**src/rtl/override_arbiter_pkg.sv**
```systemverilog
// Shared types and default parameters for the override arbiter.
package override_pkg;

    typedef enum logic [1:0] {
        IDLE     = 2'd0,
        OVERRIDE = 2'd1,
        RELEASE  = 2'd2
    } ovr_state_e;

    localparam int unsigned DEF_N_REQ    = 4;
    localparam int unsigned DEF_WIDTH    = 32;
    localparam int unsigned DEF_MAX_HOLD = 64;

endpackage

```
**src/rtl/override_arbiter_if.sv**
```systemverilog
// Normal-path, override-request and status signals of the override arbiter.
interface override_arbiter_if
    import override_pkg::*;
#(
    parameter int unsigned N_REQ = DEF_N_REQ,
    parameter int unsigned WIDTH = DEF_WIDTH
);

    logic                   cnt_en;
    logic                   wr_en;
    logic [WIDTH-1:0]       wr_data;
    logic [N_REQ-1:0]       req;
    logic [N_REQ*WIDTH-1:0] ovr_val;
    logic [WIDTH-1:0]       value;
    logic [N_REQ-1:0]       gnt;
    logic                   ovr_active;
    logic                   wr_blocked;
    logic                   timeout;

    modport master (
        output cnt_en, wr_en, wr_data, req, ovr_val,
        input  value, gnt, ovr_active, wr_blocked, timeout
    );

    modport slave (
        input  cnt_en, wr_en, wr_data, req, ovr_val,
        output value, gnt, ovr_active, wr_blocked, timeout
    );

endinterface

```
**src/rtl/override_arbiter_rr.sv**
```systemverilog
// Round-robin selector: first unmasked request strictly after the last winner.
module rr_arbiter
    import override_pkg::*;
#(
    parameter int unsigned N_REQ = DEF_N_REQ,
    localparam int unsigned IDX_W = $clog2(N_REQ)
) (
    input  logic [N_REQ-1:0] req_i,
    input  logic [N_REQ-1:0] mask_i,
    input  logic [IDX_W-1:0] ptr_i,
    output logic [N_REQ-1:0] gnt_o,
    output logic [IDX_W-1:0] idx_o
);

    logic [N_REQ-1:0] elig;

    assign elig = req_i & ~mask_i;

    always_comb begin : search
        int unsigned cand;
        logic        found;
        gnt_o = '0;
        idx_o = '0;
        found = 1'b0;
        cand  = 0;
        for (int unsigned k = 1; k <= N_REQ; k++) begin
            cand = (32'(ptr_i) + k) % N_REQ;
            if (!found && elig[cand[IDX_W-1:0]]) begin
                found                    = 1'b1;
                gnt_o[cand[IDX_W-1:0]]   = 1'b1;
                idx_o                    = cand[IDX_W-1:0];
            end
        end
    end

endmodule

```
**src/rtl/override_arbiter.sv**
```systemverilog
// Managed register with a normal write/count path and round-robin arbitrated
// override requesters, including hold-time limiting and a one-cycle release gap.
module override_arbiter
    import override_pkg::*;
#(
    parameter int unsigned N_REQ    = DEF_N_REQ,
    parameter int unsigned WIDTH    = DEF_WIDTH,
    parameter int unsigned MAX_HOLD = DEF_MAX_HOLD
) (
    input  logic              clk,
    input  logic              rst,
    override_arbiter_if.slave bus
);

    localparam int unsigned IDX_W  = $clog2(N_REQ);
    localparam int unsigned HOLD_W = $clog2(MAX_HOLD + 1);

    ovr_state_e        state_q, state_d;
    logic [WIDTH-1:0]  value_q, value_d;
    logic [N_REQ-1:0]  gnt_q, gnt_d;
    logic [IDX_W-1:0]  win_q, win_d;
    logic [IDX_W-1:0]  last_q, last_d;
    logic [HOLD_W-1:0] hold_q, hold_d;
    logic              blk_q, blk_d;
    logic              to_q, to_d;
    logic [N_REQ-1:0]  mask_q, mask_d;

    logic [N_REQ-1:0]  rr_gnt;
    logic [IDX_W-1:0]  rr_idx;
    logic              normal_op;

    rr_arbiter #(.N_REQ(N_REQ)) u_rr (
        .req_i  (bus.req),
        .mask_i (mask_q),
        .ptr_i  (last_q),
        .gnt_o  (rr_gnt),
        .idx_o  (rr_idx)
    );

    assign normal_op = bus.wr_en | bus.cnt_en;

    always_ff @(posedge clk) begin
        if (rst) begin
            state_q <= IDLE;
            value_q <= '0;
            gnt_q   <= '0;
            win_q   <= '0;
            last_q  <= IDX_W'(N_REQ - 1);
            hold_q  <= '0;
            blk_q   <= 1'b0;
            to_q    <= 1'b0;
            mask_q  <= '0;
        end else begin
            state_q <= state_d;
            value_q <= value_d;
            gnt_q   <= gnt_d;
            win_q   <= win_d;
            last_q  <= last_d;
            hold_q  <= hold_d;
            blk_q   <= blk_d;
            to_q    <= to_d;
            mask_q  <= mask_d;
        end
    end

    always_comb begin
        state_d = state_q;
        value_d = value_q;
        gnt_d   = gnt_q;
        win_d   = win_q;
        last_d  = last_q;
        hold_d  = hold_q;
        blk_d   = blk_q;
        to_d    = 1'b0;
        // A timed-out requester becomes eligible again once it has dropped req.
        mask_d  = mask_q & bus.req;

        unique case (state_q)
            IDLE: begin
                if (|rr_gnt) begin
                    state_d = OVERRIDE;
                    gnt_d   = rr_gnt;
                    win_d   = rr_idx;
                    last_d  = rr_idx;
                    value_d = bus.ovr_val[32'(rr_idx) * WIDTH +: WIDTH];
                    hold_d  = HOLD_W'(1);
                    if (normal_op) blk_d = 1'b1;
                end else if (bus.wr_en) begin
                    value_d = bus.wr_data;
                end else if (bus.cnt_en) begin
                    value_d = value_q + WIDTH'(1);
                end
            end
            OVERRIDE: begin
                if (normal_op) blk_d = 1'b1;
                if (!bus.req[win_q] || hold_q == HOLD_W'(MAX_HOLD)) begin
                    state_d = RELEASE;
                    gnt_d   = '0;
                    hold_d  = '0;
                    // A voluntary drop on the limit cycle is a plain release.
                    if (bus.req[win_q]) begin
                        to_d          = 1'b1;
                        mask_d[win_q] = 1'b1;
                    end
                end else begin
                    value_d = bus.ovr_val[32'(win_q) * WIDTH +: WIDTH];
                    hold_d  = hold_q + HOLD_W'(1);
                end
            end
            RELEASE: begin
                state_d = IDLE;
            end
            default: begin
                state_d = IDLE;
                gnt_d   = '0;
            end
        endcase
    end

    assign bus.value      = value_q;
    assign bus.gnt        = gnt_q;
    assign bus.ovr_active = |gnt_q;
    assign bus.wr_blocked = blk_q;
    assign bus.timeout    = to_q;

endmodule

```
**src/flat_wrapper.sv**
```systemverilog
// flat-port wrapper written by rule: the top's interface ports become plain ports
module override_arbiter_flat import override_pkg::*;
#(
    parameter int unsigned N_REQ    = DEF_N_REQ,
    parameter int unsigned WIDTH    = DEF_WIDTH,
    parameter int unsigned MAX_HOLD = DEF_MAX_HOLD
)
  (clk, rst, bus_cnt_en, bus_wr_en, bus_wr_data, bus_req, bus_ovr_val, bus_value, bus_gnt, bus_ovr_active, bus_wr_blocked, bus_timeout);
  override_arbiter_if #(.N_REQ(N_REQ), .WIDTH(WIDTH)) bus_i ();
  input  logic clk;
  input  logic rst;
  input wire logic [$bits(bus_i.cnt_en)-1:0] bus_cnt_en;
  input wire logic [$bits(bus_i.wr_en)-1:0] bus_wr_en;
  input wire logic [$bits(bus_i.wr_data)-1:0] bus_wr_data;
  input wire logic [$bits(bus_i.req)-1:0] bus_req;
  input wire logic [$bits(bus_i.ovr_val)-1:0] bus_ovr_val;
  output wire logic [$bits(bus_i.value)-1:0] bus_value;
  output wire logic [$bits(bus_i.gnt)-1:0] bus_gnt;
  output wire logic [$bits(bus_i.ovr_active)-1:0] bus_ovr_active;
  output wire logic [$bits(bus_i.wr_blocked)-1:0] bus_wr_blocked;
  output wire logic [$bits(bus_i.timeout)-1:0] bus_timeout;
  assign bus_i.cnt_en = bus_cnt_en;
  assign bus_i.wr_en = bus_wr_en;
  assign bus_i.wr_data = bus_wr_data;
  assign bus_i.req = bus_req;
  assign bus_i.ovr_val = bus_ovr_val;
  assign bus_value = bus_i.value;
  assign bus_gnt = bus_i.gnt;
  assign bus_ovr_active = bus_i.ovr_active;
  assign bus_wr_blocked = bus_i.wr_blocked;
  assign bus_timeout = bus_i.timeout;
  override_arbiter #(.N_REQ(N_REQ), .WIDTH(WIDTH), .MAX_HOLD(MAX_HOLD)) u_core (.clk(clk), .rst(rst), .bus(bus_i));
endmodule
```
**config.mk**
```make
export PLATFORM = ihp-sg13g2
export DESIGN_NAME = override_arbiter_flat
export DESIGN_NICKNAME = d
export VERILOG_FILES = /design/src/rtl/override_arbiter_pkg.sv /design/src/rtl/override_arbiter_if.sv /design/src/rtl/override_arbiter_rr.sv /design/src/rtl/override_arbiter.sv /design/src/flat_wrapper.sv
export SDC_FILE = /design/constraint.sdc
export NUM_CORES = 1
export LEC_CHECK = 0
export ABC_AREA = 1
export BUFFER_PORTS_ARGS = -buffer_cell sg13g2_buf_2
export CAP_MARGIN = 10
export CORE_UTILIZATION = 54
export CTS_BUF_LIST = sg13g2_buf_8 sg13g2_buf_16
export DETAILED_ROUTE_END_ITERATION = 12
export PLACE_DENSITY = 0.83
export SYNTH_ARGS = -nofsm -noshare
export SYNTH_HDL_FRONTEND = slang
export SYNTH_SLANG_ARGS = --single-unit
```
**constraint.sdc**
```tcl
create_clock -name clk -period 3.65 [get_ports clk]
set_clock_uncertainty 0.05 [all_clocks]
set_input_delay 1.095 -clock clk [delete_from_list [all_inputs] [get_ports clk]]
set_output_delay 1.095 -clock clk [all_outputs]
set_load 0.01 [all_outputs]
```
# [After elaboration in Yosys (flattened, before gate mapping)]
# Index checks and enable logic that the tools add are counted.
[classes] eq_ne=7 n_reduce_logical=23 n_addsub=6 bitwise=11 n_lt_le_gt_ge=10 shifts=2 n_mux=52
[op_table] cell="indexed part select 128 x 8 -> 32 bit" n=2
[op_table] cell="2-to-1 mux 32 bit" n=4
[op_table] cell="case mux 32 bit (2 select lines)" n=1
[op_table] cell="2-to-1 mux 4 bit" n=9
[op_table] cell="adder 32 x 1 -> 32 bit, second input constant" n=1
[op_table] cell="2-to-1 mux 1 bit" n=16
[op_table] cell="OR 4 bit" n=4
[op_table] cell="< comparator 2 x 3 -> 1 bit, second input constant" n=5
[op_table] cell="2-to-1 mux 7 bit" n=2
[op_table] cell="case mux 7 bit (2 select lines)" n=1
[op_table] cell="2-to-1 mux 2 bit" n=6
[op_table] cell="case mux 4 bit (3 select lines)" n=1
[op_table] cell="binary-select mux 1 bit (select 2 bit)" n=5
[op_table] cell="demux 1 bit (select 2 bit)" n=5
[op_table] cell="greater-or-equal comparator 2 x 1 -> 1 bit, second input constant" n=5
[op_table] cell="AND 4 bit" n=2
[op_table] cell="logical AND 1 bit" n=8
[op_table] cell="OR reduction 4 bit" n=2
[op_table] cell="adder 7 x 1 -> 7 bit, second input constant" n=1
[op_table] cell="== test 7 bit, second input constant" n=1
[op_table] cell="AND reduction 2 bit" n=3
[op_table] cell="AND reduction 3 bit" n=2
[op_table] cell="adder 2 x 1 -> 2 bit, second input constant" n=2
[op_table] cell="adder 2 bit, second input constant" n=2
[op_table] cell="15 further kinds" n=21
[totals] wordCells=120 out_inout_bits=39 regBits=55

# [Logic depth before layout (Yosys ltp)]
# Gate-level depths: netlist (run 1).
[depth] word_depth=17 depth_mapped=28 depth_no_buf=26

# [Cells and area by module]
# Synthesis (run 1) repeated with hierarchy kept, for this count alone.
[unflattened] cells_unflattened=931 hier_area_um2=10321.7
[modules_own_cells] module="override_arbiter" area_each_um2=9615.9 seq_area_each_um2=2694.4 cells_per_inst=852 n_inst=1
[modules_own_cells] module="rr_arbiter" area_each_um2=705.8 seq_area_each_um2=0.0 cells_per_inst=79 n_inst=1

# [Worst setup path before layout (run 1)]
# OpenSTA, ideal clock, no wires.
[synth_path] kind="in2reg" startpoint="input port bus_req[3]" endpoint="register u_core.value_q[5], in the netlist u_core.bus.value[5]" setup_time_ps=124 stages=25 slack_ps=605 arrival_time_ps=2872 required_time_ps=3476 cell_sequence="nor2b_1 inv_1 o21ai_1 o21ai_1 nor2b_1 nand2_1 inv_1 o21ai_1 inv_1 nand2_1 o21ai_1 nor2_1 buf_4 nand2_2 inv_2 nand2_1 nand2_1 inv_1 nand2_2 nand2_1 nor2_2 buf_8 buf_2 o21ai_1 a21oi_1"
[synth_between] elab_chain_cells=16 elab_cells_between_ends=40 classes_between="eq/ne (2); shift (1); mux (23); bitwise (4); reduce/logical (10)"
[synth_lines] item="start, declared" line="flat_wrapper.sv:15" source="input wire logic [$bits(bus_i.req)-1:0] bus_req;"
[synth_lines] item="AND 4 bit" line="override_arbiter_rr.sv:17" source="assign elig = req_i & ~mask_i;"
[synth_lines] item="binary-select mux 1 bit (select 2 bit)" line="override_arbiter_rr.sv:28" source="if (!found && elig[cand[IDX_W-1:0]]) begin"
[synth_lines] item="2-to-1 mux 1 bit (not written as such)" line="override_arbiter_rr.sv:28"
[synth_lines] item="2-to-1 mux 1 bit" line="override_arbiter_rr.sv:28"
[synth_lines] item="zero test 1 bit" line="override_arbiter_rr.sv:28"
[synth_lines] item="logical AND 1 bit" line="override_arbiter_rr.sv:28"
[synth_lines] item="2-to-1 mux 1 bit" line="override_arbiter_rr.sv:28"
[synth_lines] item="zero test 1 bit" line="override_arbiter_rr.sv:28"
[synth_lines] item="logical AND 1 bit" line="override_arbiter_rr.sv:28"
[synth_lines] item="2-to-1 mux 1 bit" line="override_arbiter_rr.sv:28"
[synth_lines] item="zero test 1 bit" line="override_arbiter_rr.sv:28"
[synth_lines] item="logical AND 1 bit" line="override_arbiter_rr.sv:28"
[synth_lines] item="2-to-1 mux 2 bit / 2-to-1 mux 4 bit (equally long branches)" line="override_arbiter_rr.sv:28"
[synth_lines] item="indexed part select 128 x 8 -> 32 bit / OR reduction 4 bit (equally long branches)" line="override_arbiter.sv:85, override_arbiter.sv:80"
[synth_lines] item="2-to-1 mux 32 bit / inequality test 4 x 3 -> 1 bit (equally long branches)"
[synth_lines] item="case mux 32 bit (2 select lines) / AND reduction 3 bit (equally long branches)"
[synth_lines] item="end signal, assigned" line="override_arbiter.sv:55" source="value_q <= value_d;"
[synth_lines] item="end, declared" line="override_arbiter.sv:19" source="logic [WIDTH-1:0] value_q, value_d;"
# Parallel ways exist; a longest one is shown, timed or not. The select of a mux whose other input is x is not followed.
# A chain may end at the register's enable or synchronous reset.

# [Worst setup path after layout (run 1)]
[layout_path] startpoint="input port bus_req[3]" endpoint="register u_core.value_q[30], in the netlist u_core.bus.value[30]"
# Same word-level chain as after synthesis.

==> results.yml, run 1 <==
outcome:
  outcome: "completed"
die:
  core-area_um2: 18700
  initial_utilization_pct: 54.7
  dieHeight_um: 173
  num_rows: 36
  tap_cells: 0
  die_x_um: 173
  dieArea_um2: 29800
  ios: 207
power_and_ir_drop:
  p_leak_uw: 0.413
  combPwrFrac_pct: 65.6
  power.internal_uw: 2390
  p_per_area_nw_per_um2: 357
  vdd.ir_drop.worst_mv: 7.11
  pwr-share-seq_pct: 27.0
  clkPwrFrac_pct: 7.4
  p_sw_uw: 2190
  p_sw_share_pct: 47.8
placed_design:
  dp_cells: 1196
  io_buffers: 206
  gp_congestion: 0.524
  dp_hpwl_mm: 25.9
synthesis:
  synth_area_um2: 10200
  synth_seq_area_share_pct: 26.4
  synth_ff_type: "dfrbpq_1"
  yosys-top-cells-count: "nand2_1 (184), a21oi_1 (130), o21ai_1 (87)"
  synth_top_area_share_pct: 26.4
  syn_avg_cell_area_um2: 11.2
  synth_cell_type_count: 33
  ys_ff_latch: 55
  netlist_instances: 913
  ys_warn_count: 1
  synth.area.top_cells: "dfrbpq_1 (26%), nand2_1 (13%), a21oi_1 (12%), o21ai_1 (7.7%), a22oi_1 (4.1%)"
  netlist.top_cell.by_area: "dfrbpq_1"
  synth.most_common_cell: "nand2_1"
global_routing:
  grt_pass1_wl_mm: 46.7
  antenna_found_initial: 0
  grt_pass1_vias: 6993
  grt_use_total_pct: 13.6
  grt_max_degree: 9
  overflow: 0
drt:
  firstDrtPassIters: 5
  vias: 7300
  wl_mm: 30.8
  drtAntennaViolNets: 0
  avgRoutedWirePerCell_um: 25.6
  route.detailed.drc: 0
  drt-initial-drc-count: 524
  post_drt_via_cell_ratio: 6.05
critical_path:
  cp.required_ns: 3.65
  critPathMaxFanout: 8
  critical_path.top_delay_family: "simple AND/OR/NAND/NOR gates"
  cp.arrival_ns: 3.36
  worstSetupPathType: "in -> reg"
  slowest_delay_ns: 0.20
  worst-path-buf-inv: 8
  crit_slowest_cell: "buf_1"
  cp-start-kind: "input pin"
  end_kind: "flop"
timing:
  fin_crit_sh_pct: 91.9
  finalSetupViolCount: 0
  fmax_mhz: 298
  hold_viol: 0
  drv_fanout: 0
  tightest_slew_ns: 0.368
  period_needed_ns: 3.35
  drv_slew: 0
  rsz0062_at_grt: "false"
  tns_ns: 0
  slew_headroom_pct: 85.3
clock_tree:
  postCtsSetupBuffers: 0
  htreeDepth: 3
  clock_path_buffers: 2
  cts_resized: 0
  clk_latency_ns: 0.18
  clkTransAtPathRegs_ns: 0.03
  cts_tree: "built"
  cts-hold-fix-buffers: 0
  numCtsBuffers: 9
  cts.sinks: 55
  cts_root_buf: "buf_8"
cells_and_area:
  nFillCells: 1081
  syn_to_final_growth_pct: 25.4
  layoutNonFillerInstCount: 1206
  layout-drive-gt1-share_pct: 19.8
  fin_nets: 1375
  diodes: 0
run:
  drv_cap: 0
hold_path:
  min_path_type: "reg -> reg"
-- cell usage in the layout (no fill, tap or decap), types with 4 or more instances in the layout --
cell type  Yosys  layout
a21oi_1      130     130
a221oi_1      13      13
a22oi_1       39      39
and2_1         6       6
buf_1         49      83
buf_2          7     208
buf_8          1      10
dfrbpq_1      55      55
inv_1         77      78
inv_2          4       4
mux2_1        11      11
nand2_1      184     184
nand2_2        7       7
nand2b_1      25      25
nand3_1       41      41
nand3b_1      10      10
nand4_1       28      28
nor2_1        47      47
nor2b_1       35      35
nor3_1        18      18
nor3_2         5       5
nor4_1         4       4
o21ai_1       87      87
tiehi          1      55
xnor2_1       12      12
-- worst paths after layout --
kind | startpoint | end | slack (ns) | cells after the start
setup reg to reg | u_core.bus.value[0] | u_core.bus.value[28] | 0.45 | 17
hold / removal | u_core.mask_q[1] | u_core.mask_q[1] | 0.24 | 2
setup / recovery | bus_req[3] | u_core.bus.value[30] | 0.30 | 25
hold reg to reg | u_core.mask_q[1] | u_core.mask_q[1] | 0.24 | 2
-- per-layer routing --
layer   wire, um  GRT usage [%]  vias up
Metal1         -              -     3689
Metal2     15300           34.3     3293
Metal3     13500           21.1      314
Metal4      1870          0.292        4
Metal5        77         0.0850        -
-- state kept, by name, indices dropped and copies added (netlist names) --
signal,cells
u_core.state_q,2
u_core.last_q,2
u_core.bus.gnt,4
u_core.bus.timeout,1
u_core.hold_q,7
u_core.win_q,2
u_core.mask_q,4
u_core.bus.wr_blocked,1
u_core.bus.value,32
-- kinds of logic after synthesis --
| family | count (synthesis) | share of synthesized area [%] |
|---|---|---|
| compound gates | 273 | 25.8 |
| xor+xnor | 13 | 1.85 |
| buf+inv | 145 | 9.68 |
| flops | 55 | 26.4 |
| mux | 11 | 1.95 |
| other cells | 1 | 0.0710 |
| simple gates | 415 | 34.3 |
-- power groups by stage --
stage	sequential (uW)	combinational (uW)	clock, uW
floorplan	1220	2030	0
global placement	1240	2880	0
detailed placement	1240	2930	0
CTS	1230	2940	341
global route	1260	3330	362
finish	1240	3010	337
-- stage by stage --
stage | utilization (%) | total power [uW] | setup slack [ns] | instance area [um^2] | hold WS, ns
floorplan | - | 3260 | 0.605 | 10600 | 0.215
global placement | 67.4 | 4110 | 0.276 | 12600 | 0.228
detailed placement | 67.4 | 4170 | 0.164 | 12600 | 0.230
CTS | 68.6 | 4520 | 0.349 | 12800 | 0.239
global route | 68.6 | 4950 | 0.0911 | 12800 | 0.253
finish | 68.6 | 4580 | 0.296 | 12800 | 0.240
-- cell type report --
cell class              count  area (um^2)  share of cell area, %
clock buffers               9          212                   1.66
clock inverters             1         5.44                 0.0425
inverters                  82          459                   3.58
multi-input cells         712         6530                   51.0
flip-flops and latches     55         2690                   21.0
tie cells                  55          399                   3.12
repair buffers            292         2510                   19.6
-- worst register-to-register path, stage delays in order, from the launching register on --
cell and delay (ns):
dfrbpq_1 0.25, nand3_1 0.20, nor3_2 0.17, nand4_1 0.27, nor3_2 0.19, nand4_1 0.25, nor3_2 0.21, nand4_1 0.26
nor3_2 0.19, nand4_1 0.37, nor3_2 0.25, nor2b_1 0.07, nand2_1 0.07, nand2_1 0.06, nand2_1 0.04, nand2_1 0.08
nand2_1 0.05, a21oi_1 0.06
Power figures use the tool's default switching activity.
==> inputs of run 2 (changes only) <==
- CORE_UTILIZATION: 54 -> 49
- PLACE_DENSITY: 0.83 -> 0.79
- clock period: 3.65 -> 2.7 ns (I/O delays scaled with it)
==> results.yml, run 2 (synthesis gave the netlist of run 1 again) <==
global_routing:
  metal3_usage_pct: 20.9
  grt_pass1_vias: 7247
  grt_pass1_wl_mm: 47.5
  grt_util_metal4_pct: 0.617
  antenna_found_initial: 0
  top_usage_layer: "Metal2"
  grt_use_total_pct: 12.9
  overflow: 0
  grt_max_degree: 9
  use_metal2_pct: 31.2
die:
  dieHeight_um: 179
  ios: 207
  die_x_um: 179
  dieArea_um2: 32200
  core-area_um2: 20100
  num_rows: 37
  initial_utilization_pct: 50.7
  tap_cells: 0
critical_path:
  crit_slowest_cell: "o21ai_1"
  cp_common_cell: "nand2_2"
  cp.arrival_ns: 2.62
  reg2reg_slack_ns: 0.12
  worstSetupPathType: "in -> reg"
  worst-path-buf-inv: 8
  cp-start-kind: "input pin"
  critPathMaxFanout: 8
  end_kind: "flop"
  critical_path.top_delay_family: "simple AND/OR/NAND/NOR gates"
  slowest_delay_ns: 0.12
  cp.required_ns: 2.70
cells_and_area:
  layout_commonest_cell: "buf_2"
  fin_nets: 1439
  final_util_pct: 68.1
  diodes: 0
  nFillCells: 1119
  largest_reg_flops: 32
  seq_area_um2: 2690
  multiInputGateArea_um2: 6630
  layout-drive-gt1-share_pct: 23.3
  layoutNonFillerInstCount: 1270
  syn_to_final_growth_pct: 34.1
  final_cell_area_um2: 13700
  layout_common_cells: "buf_2 (219), nand2_1 (177), a21oi_1 (124), buf_1 (116), o21ai_1 (87)"
timing:
  drv_fanout: 0
  finalSetupViolCount: 0
  drv_slew: 0
  layout_setup_ws_ns: 0.0845
  fmax_mhz: 382
  rsz0062_at_grt: "true"
  period_needed_ns: 2.62
  hold_viol: 0
  tightest_slew_ns: 0.465
  fin_crit_sh_pct: 96.9
  slew_headroom_pct: 81.4
run:
  drv_cap: 0
drt:
  drtAntennaViolNets: 0
  route.detailed.drc: 0
  firstDrtPassIters: 5
  post_drt_via_cell_ratio: 6.00
  vias: 7625
  drt-initial-drc-count: 569
  avgRoutedWirePerCell_um: 25.1
  wl_mm: 31.9
outcome:
  outcome: "completed"
clock_tree:
  numCtsBuffers: 9
  clkTransAtPathRegs_ns: 0.03
  cts_root_buf: "buf_8"
  clock_path_buffers: 2
  clk_latency_ns: 0.18
  cts-hold-fix-buffers: 0
  cts_tree: "built"
  htreeDepth: 3
  cts.sinks: 55
power_and_ir_drop:
  p_per_area_nw_per_um2: 501
  p_leak_uw: 0.468
  vdd.ir_drop.worst_mv: 13.8
placed_design:
  gp_congestion: 0.525
  place_area_um2: 13200
  dpl_worst_slack_ns: -0.185
  io_buffers: 206
  dp_cells: 1248
  dp_hpwl_mm: 26.7
hold_path:
  min_path_type: "reg -> reg"
## run 2: timing repair
item                       4_1_cts  5_1_grt
setup buffers                    0       12
setup endpoints to repair        0       32
gates resized for setup          0       33
## run 2: per-layer routing
metal,vias up,wire length [um]
Metal5,-,128
Metal4,8,2450
Metal3,367,14300
Metal2,3433,15100
Metal1,3817,-
## run 2: final cells by class
cell class,instances,area share (%)
clock inverters,1,0.0397
clock buffers,9,1.55
tie cells,55,2.91
flip-flops and latches,55,19.7
multi-input cells,712,48.4
inverters,82,3.42
repair buffers,356,24.0
## run 2: path summary, 6_finish.rpt
path                                              to           startpoint  cells past startpoint
worst max-delay path            u_core.bus.value[26]           bus_req[3]                     26
worst min-delay path                u_core.mask_q[1]     u_core.mask_q[1]                      2
worst max register to register  u_core.bus.value[30]  u_core.bus.value[1]                     18
worst min register to register      u_core.mask_q[1]     u_core.mask_q[1]                      2
## run 2: where the power goes
part / switching (uW) / internal (uW)
logic: 2740 / 2010
clock network: 207 / 247
registers: 174 / 1490
total: 3120 / 3740
## run 2: worst register-to-register path, delay by kind of cell, from the launching register on
family	cells	stage delay, ns
flip-flops	1	0.24
AO/OA/AOI/OAI	1	0.06
AND/OR/NAND/NOR	15	1.85
buffers and inverters	2	0.25
## run 2: through the flow
step	TNS (ns)	hold WS, ns	power (uW)
2_1_floorplan	-0.0618	0.215	4480
3_3_place_gp	-1.06	0.226	6050
3_5_place_dp	-4.41	0.230	6120
4_1_cts	0	0.239	6580
5_1_grt	-0.638	0.263	7380
6_report	0	0.247	6870
==> inputs of run 3 (changes only) <==
- CORE_UTILIZATION: 49 -> 54
- HOLD_SLACK_MARGIN: default -> 0.05
- PLACE_DENSITY: 0.79 -> 0.89
- clock period: 2.7 -> 2.8 ns (I/O delays scaled with it)
==> results.yml, run 3 (synthesis gave the netlist of run 1 again) <==
outcome:
  outcome: "completed"
clock_tree:
  cts.sinks: 55
  clk_latency_ns: 0.18
  htreeDepth: 3
  cts_tree: "built"
  numCtsBuffers: 9
  cts_root_buf: "buf_8"
  clkTransAtPathRegs_ns: 0.03
  clock_path_buffers: 2
power_and_ir_drop:
  p_leak_uw: 0.398
  power.internal_uw: 3510
  p_sw_uw: 3010
  p_sw_share_pct: 46.2
  vdd.ir_drop.worst_mv: 17.5
  pwr-share-seq_pct: 24.7
  p_per_area_nw_per_um2: 485
  clkPwrFrac_pct: 6.9
  combPwrFrac_pct: 68.3
timing:
  tns_ns: 0
  drv_fanout: 0
  layout_setup_ws_ns: 0.0574
  rsz0062_at_grt: "true"
  period_needed_ns: 2.74
  slew_headroom_pct: 87.3
  fmax_mhz: 365
  finalSetupViolCount: 0
  drv_slew: 0
  tightest_slew_ns: 0.317
  hold_viol: 0
  fin_crit_sh_pct: 97.9
placed_design:
  dpl_worst_slack_ns: -0.265
  place_area_um2: 13000
  dp_hpwl_mm: 26.6
  gp_congestion: 0.539
  io_buffers: 206
drt:
  avgRoutedWirePerCell_um: 25.6
  route.detailed.drc: 0
  vias: 7720
  post_drt_via_cell_ratio: 6.15
  drt-initial-drc-count: 648
  firstDrtPassIters: 5
  wl_mm: 32.2
  drtAntennaViolNets: 0
critical_path:
  critPathMaxFanout: 8
  worst-path-buf-inv: 9
  cp-start-kind: "input pin"
  slowest_delay_ns: 0.16
  cp_common_cell: "nand2_2"
  crit_start: "bus_req[3]"
  cp.required_ns: 2.80
  crit_slowest_cell: "o21ai_1"
  critical_path.top_delay_family: "simple AND/OR/NAND/NOR gates"
  worstSetupPathType: "in -> reg"
  r2r-start: "u_core.bus.value[1]"
  end_kind: "flop"
  cp.arrival_ns: 2.74
  reg2reg_slack_ns: 0.16
die:
  ios: 207
  num_rows: 36
  dieHeight_um: 173
  die_x_um: 173
  dieArea_um2: 29800
  initial_utilization_pct: 54.7
  core-area_um2: 18700
  tap_cells: 0
cells_and_area:
  fin_nets: 1424
  syn_to_final_growth_pct: 31.6
  final_util_pct: 72.0
  diodes: 0
  final_cell_area_um2: 13400
  nFillCells: 994
  layout-drive-gt1-share_pct: 22.2
  largest_reg_flops: 32
  layout_common_cells: "buf_2 (219), nand2_1 (178), a21oi_1 (128), buf_1 (108), o21ai_1 (87)"
  layout_commonest_cell: "buf_2"
global_routing:
  grt_pass1_vias: 7281
  overflow: 0
  grt_pass1_wl_mm: 48.0
  grt_use_total_pct: 14.0
  grt_max_degree: 9
  antenna_found_initial: 0
run:
  drv_cap: 0
hold_path:
  min_path_type: "reg -> reg"
  hp-start: "u_core.mask_q[2]"
-- run 3: worst reg2reg max path: stages (launching register included) --
cell,delay [ns]
dfrbpq_1,0.24
nand3_1,0.15
nor3_2,0.16
nand4_1,0.15
buf_4,0.11
nor3_2,0.14
nand4_1,0.19
nor3_2,0.12
nand4_1,0.21
nor3_2,0.16
nand4_1,0.18
buf_1,0.16
nor2_2,0.14
nand2_2,0.07
nand2b_1,0.05
nand3_1,0.07
nand2_1,0.05
nand2_1,0.07
a21oi_2,0.07
-- run 3: layout make-up --
type | count | area, um^2 | area share [%]
multi-input combinational | 712 | 6590 | 49.0
timing repair buffer | 341 | 3070 | 22.9
sequential | 55 | 2690 | 20.0
inverter | 82 | 470 | 3.49
tie | 55 | 399 | 2.97
clock buffer | 9 | 212 | 1.58
clock inverter | 1 | 5.44 | 0.0405
-- run 3: routing by layer --
metal	part of all wire, %	global-route usage (%)	wire length [um]	vias to the layer above
Metal1	-	-	-	3789
Metal2	49	35.9	15700	3504
Metal3	43	21.5	13800	418
Metal4	8.0	0.230	2590	9
Metal5	0.22	0	71	-
-- run 3: metrics by stage --
stage | hold slack, ns | std cells | total power [uW]
finish | 0.254 | 1255 | 6520
global route | 0.271 | 1255 | 6980
CTS | 0.237 | 1247 | 6270
detailed placement | 0.228 | 1236 | 5760
global placement | 0.229 | 1235 | 5650
floorplan | 0.215 | 967 | 4240
-- run 3: power by group through the flow --
stage / sequential [uW] / combinational [uW] / clock (uW)
4_1_cts: 1610 / 4210 / 454
3_3_place_gp: 1610 / 4040 / 0
5_1_grt: 1630 / 4870 / 480
2_1_floorplan: 1600 / 2650 / 0
6_report: 1610 / 4450 / 452
3_5_place_dp: 1620 / 4140 / 0
-- run 3: timing repair --
action	CTS	global route
pin swaps	1	9
setup buffers	1	8
setup endpoints to repair	5	32
hold buffers	0	0
gates resized for setup	2	25
-- run 3: worst paths after layout --
| check | to | cells after the start |
|---|---|---|
| min reg2reg | u_core.mask_q[2] | 2 |
| min | u_core.mask_q[2] | 2 |
| max | u_core.bus.value[10] | 26 |
| max reg2reg | u_core.bus.value[31] | 18 |
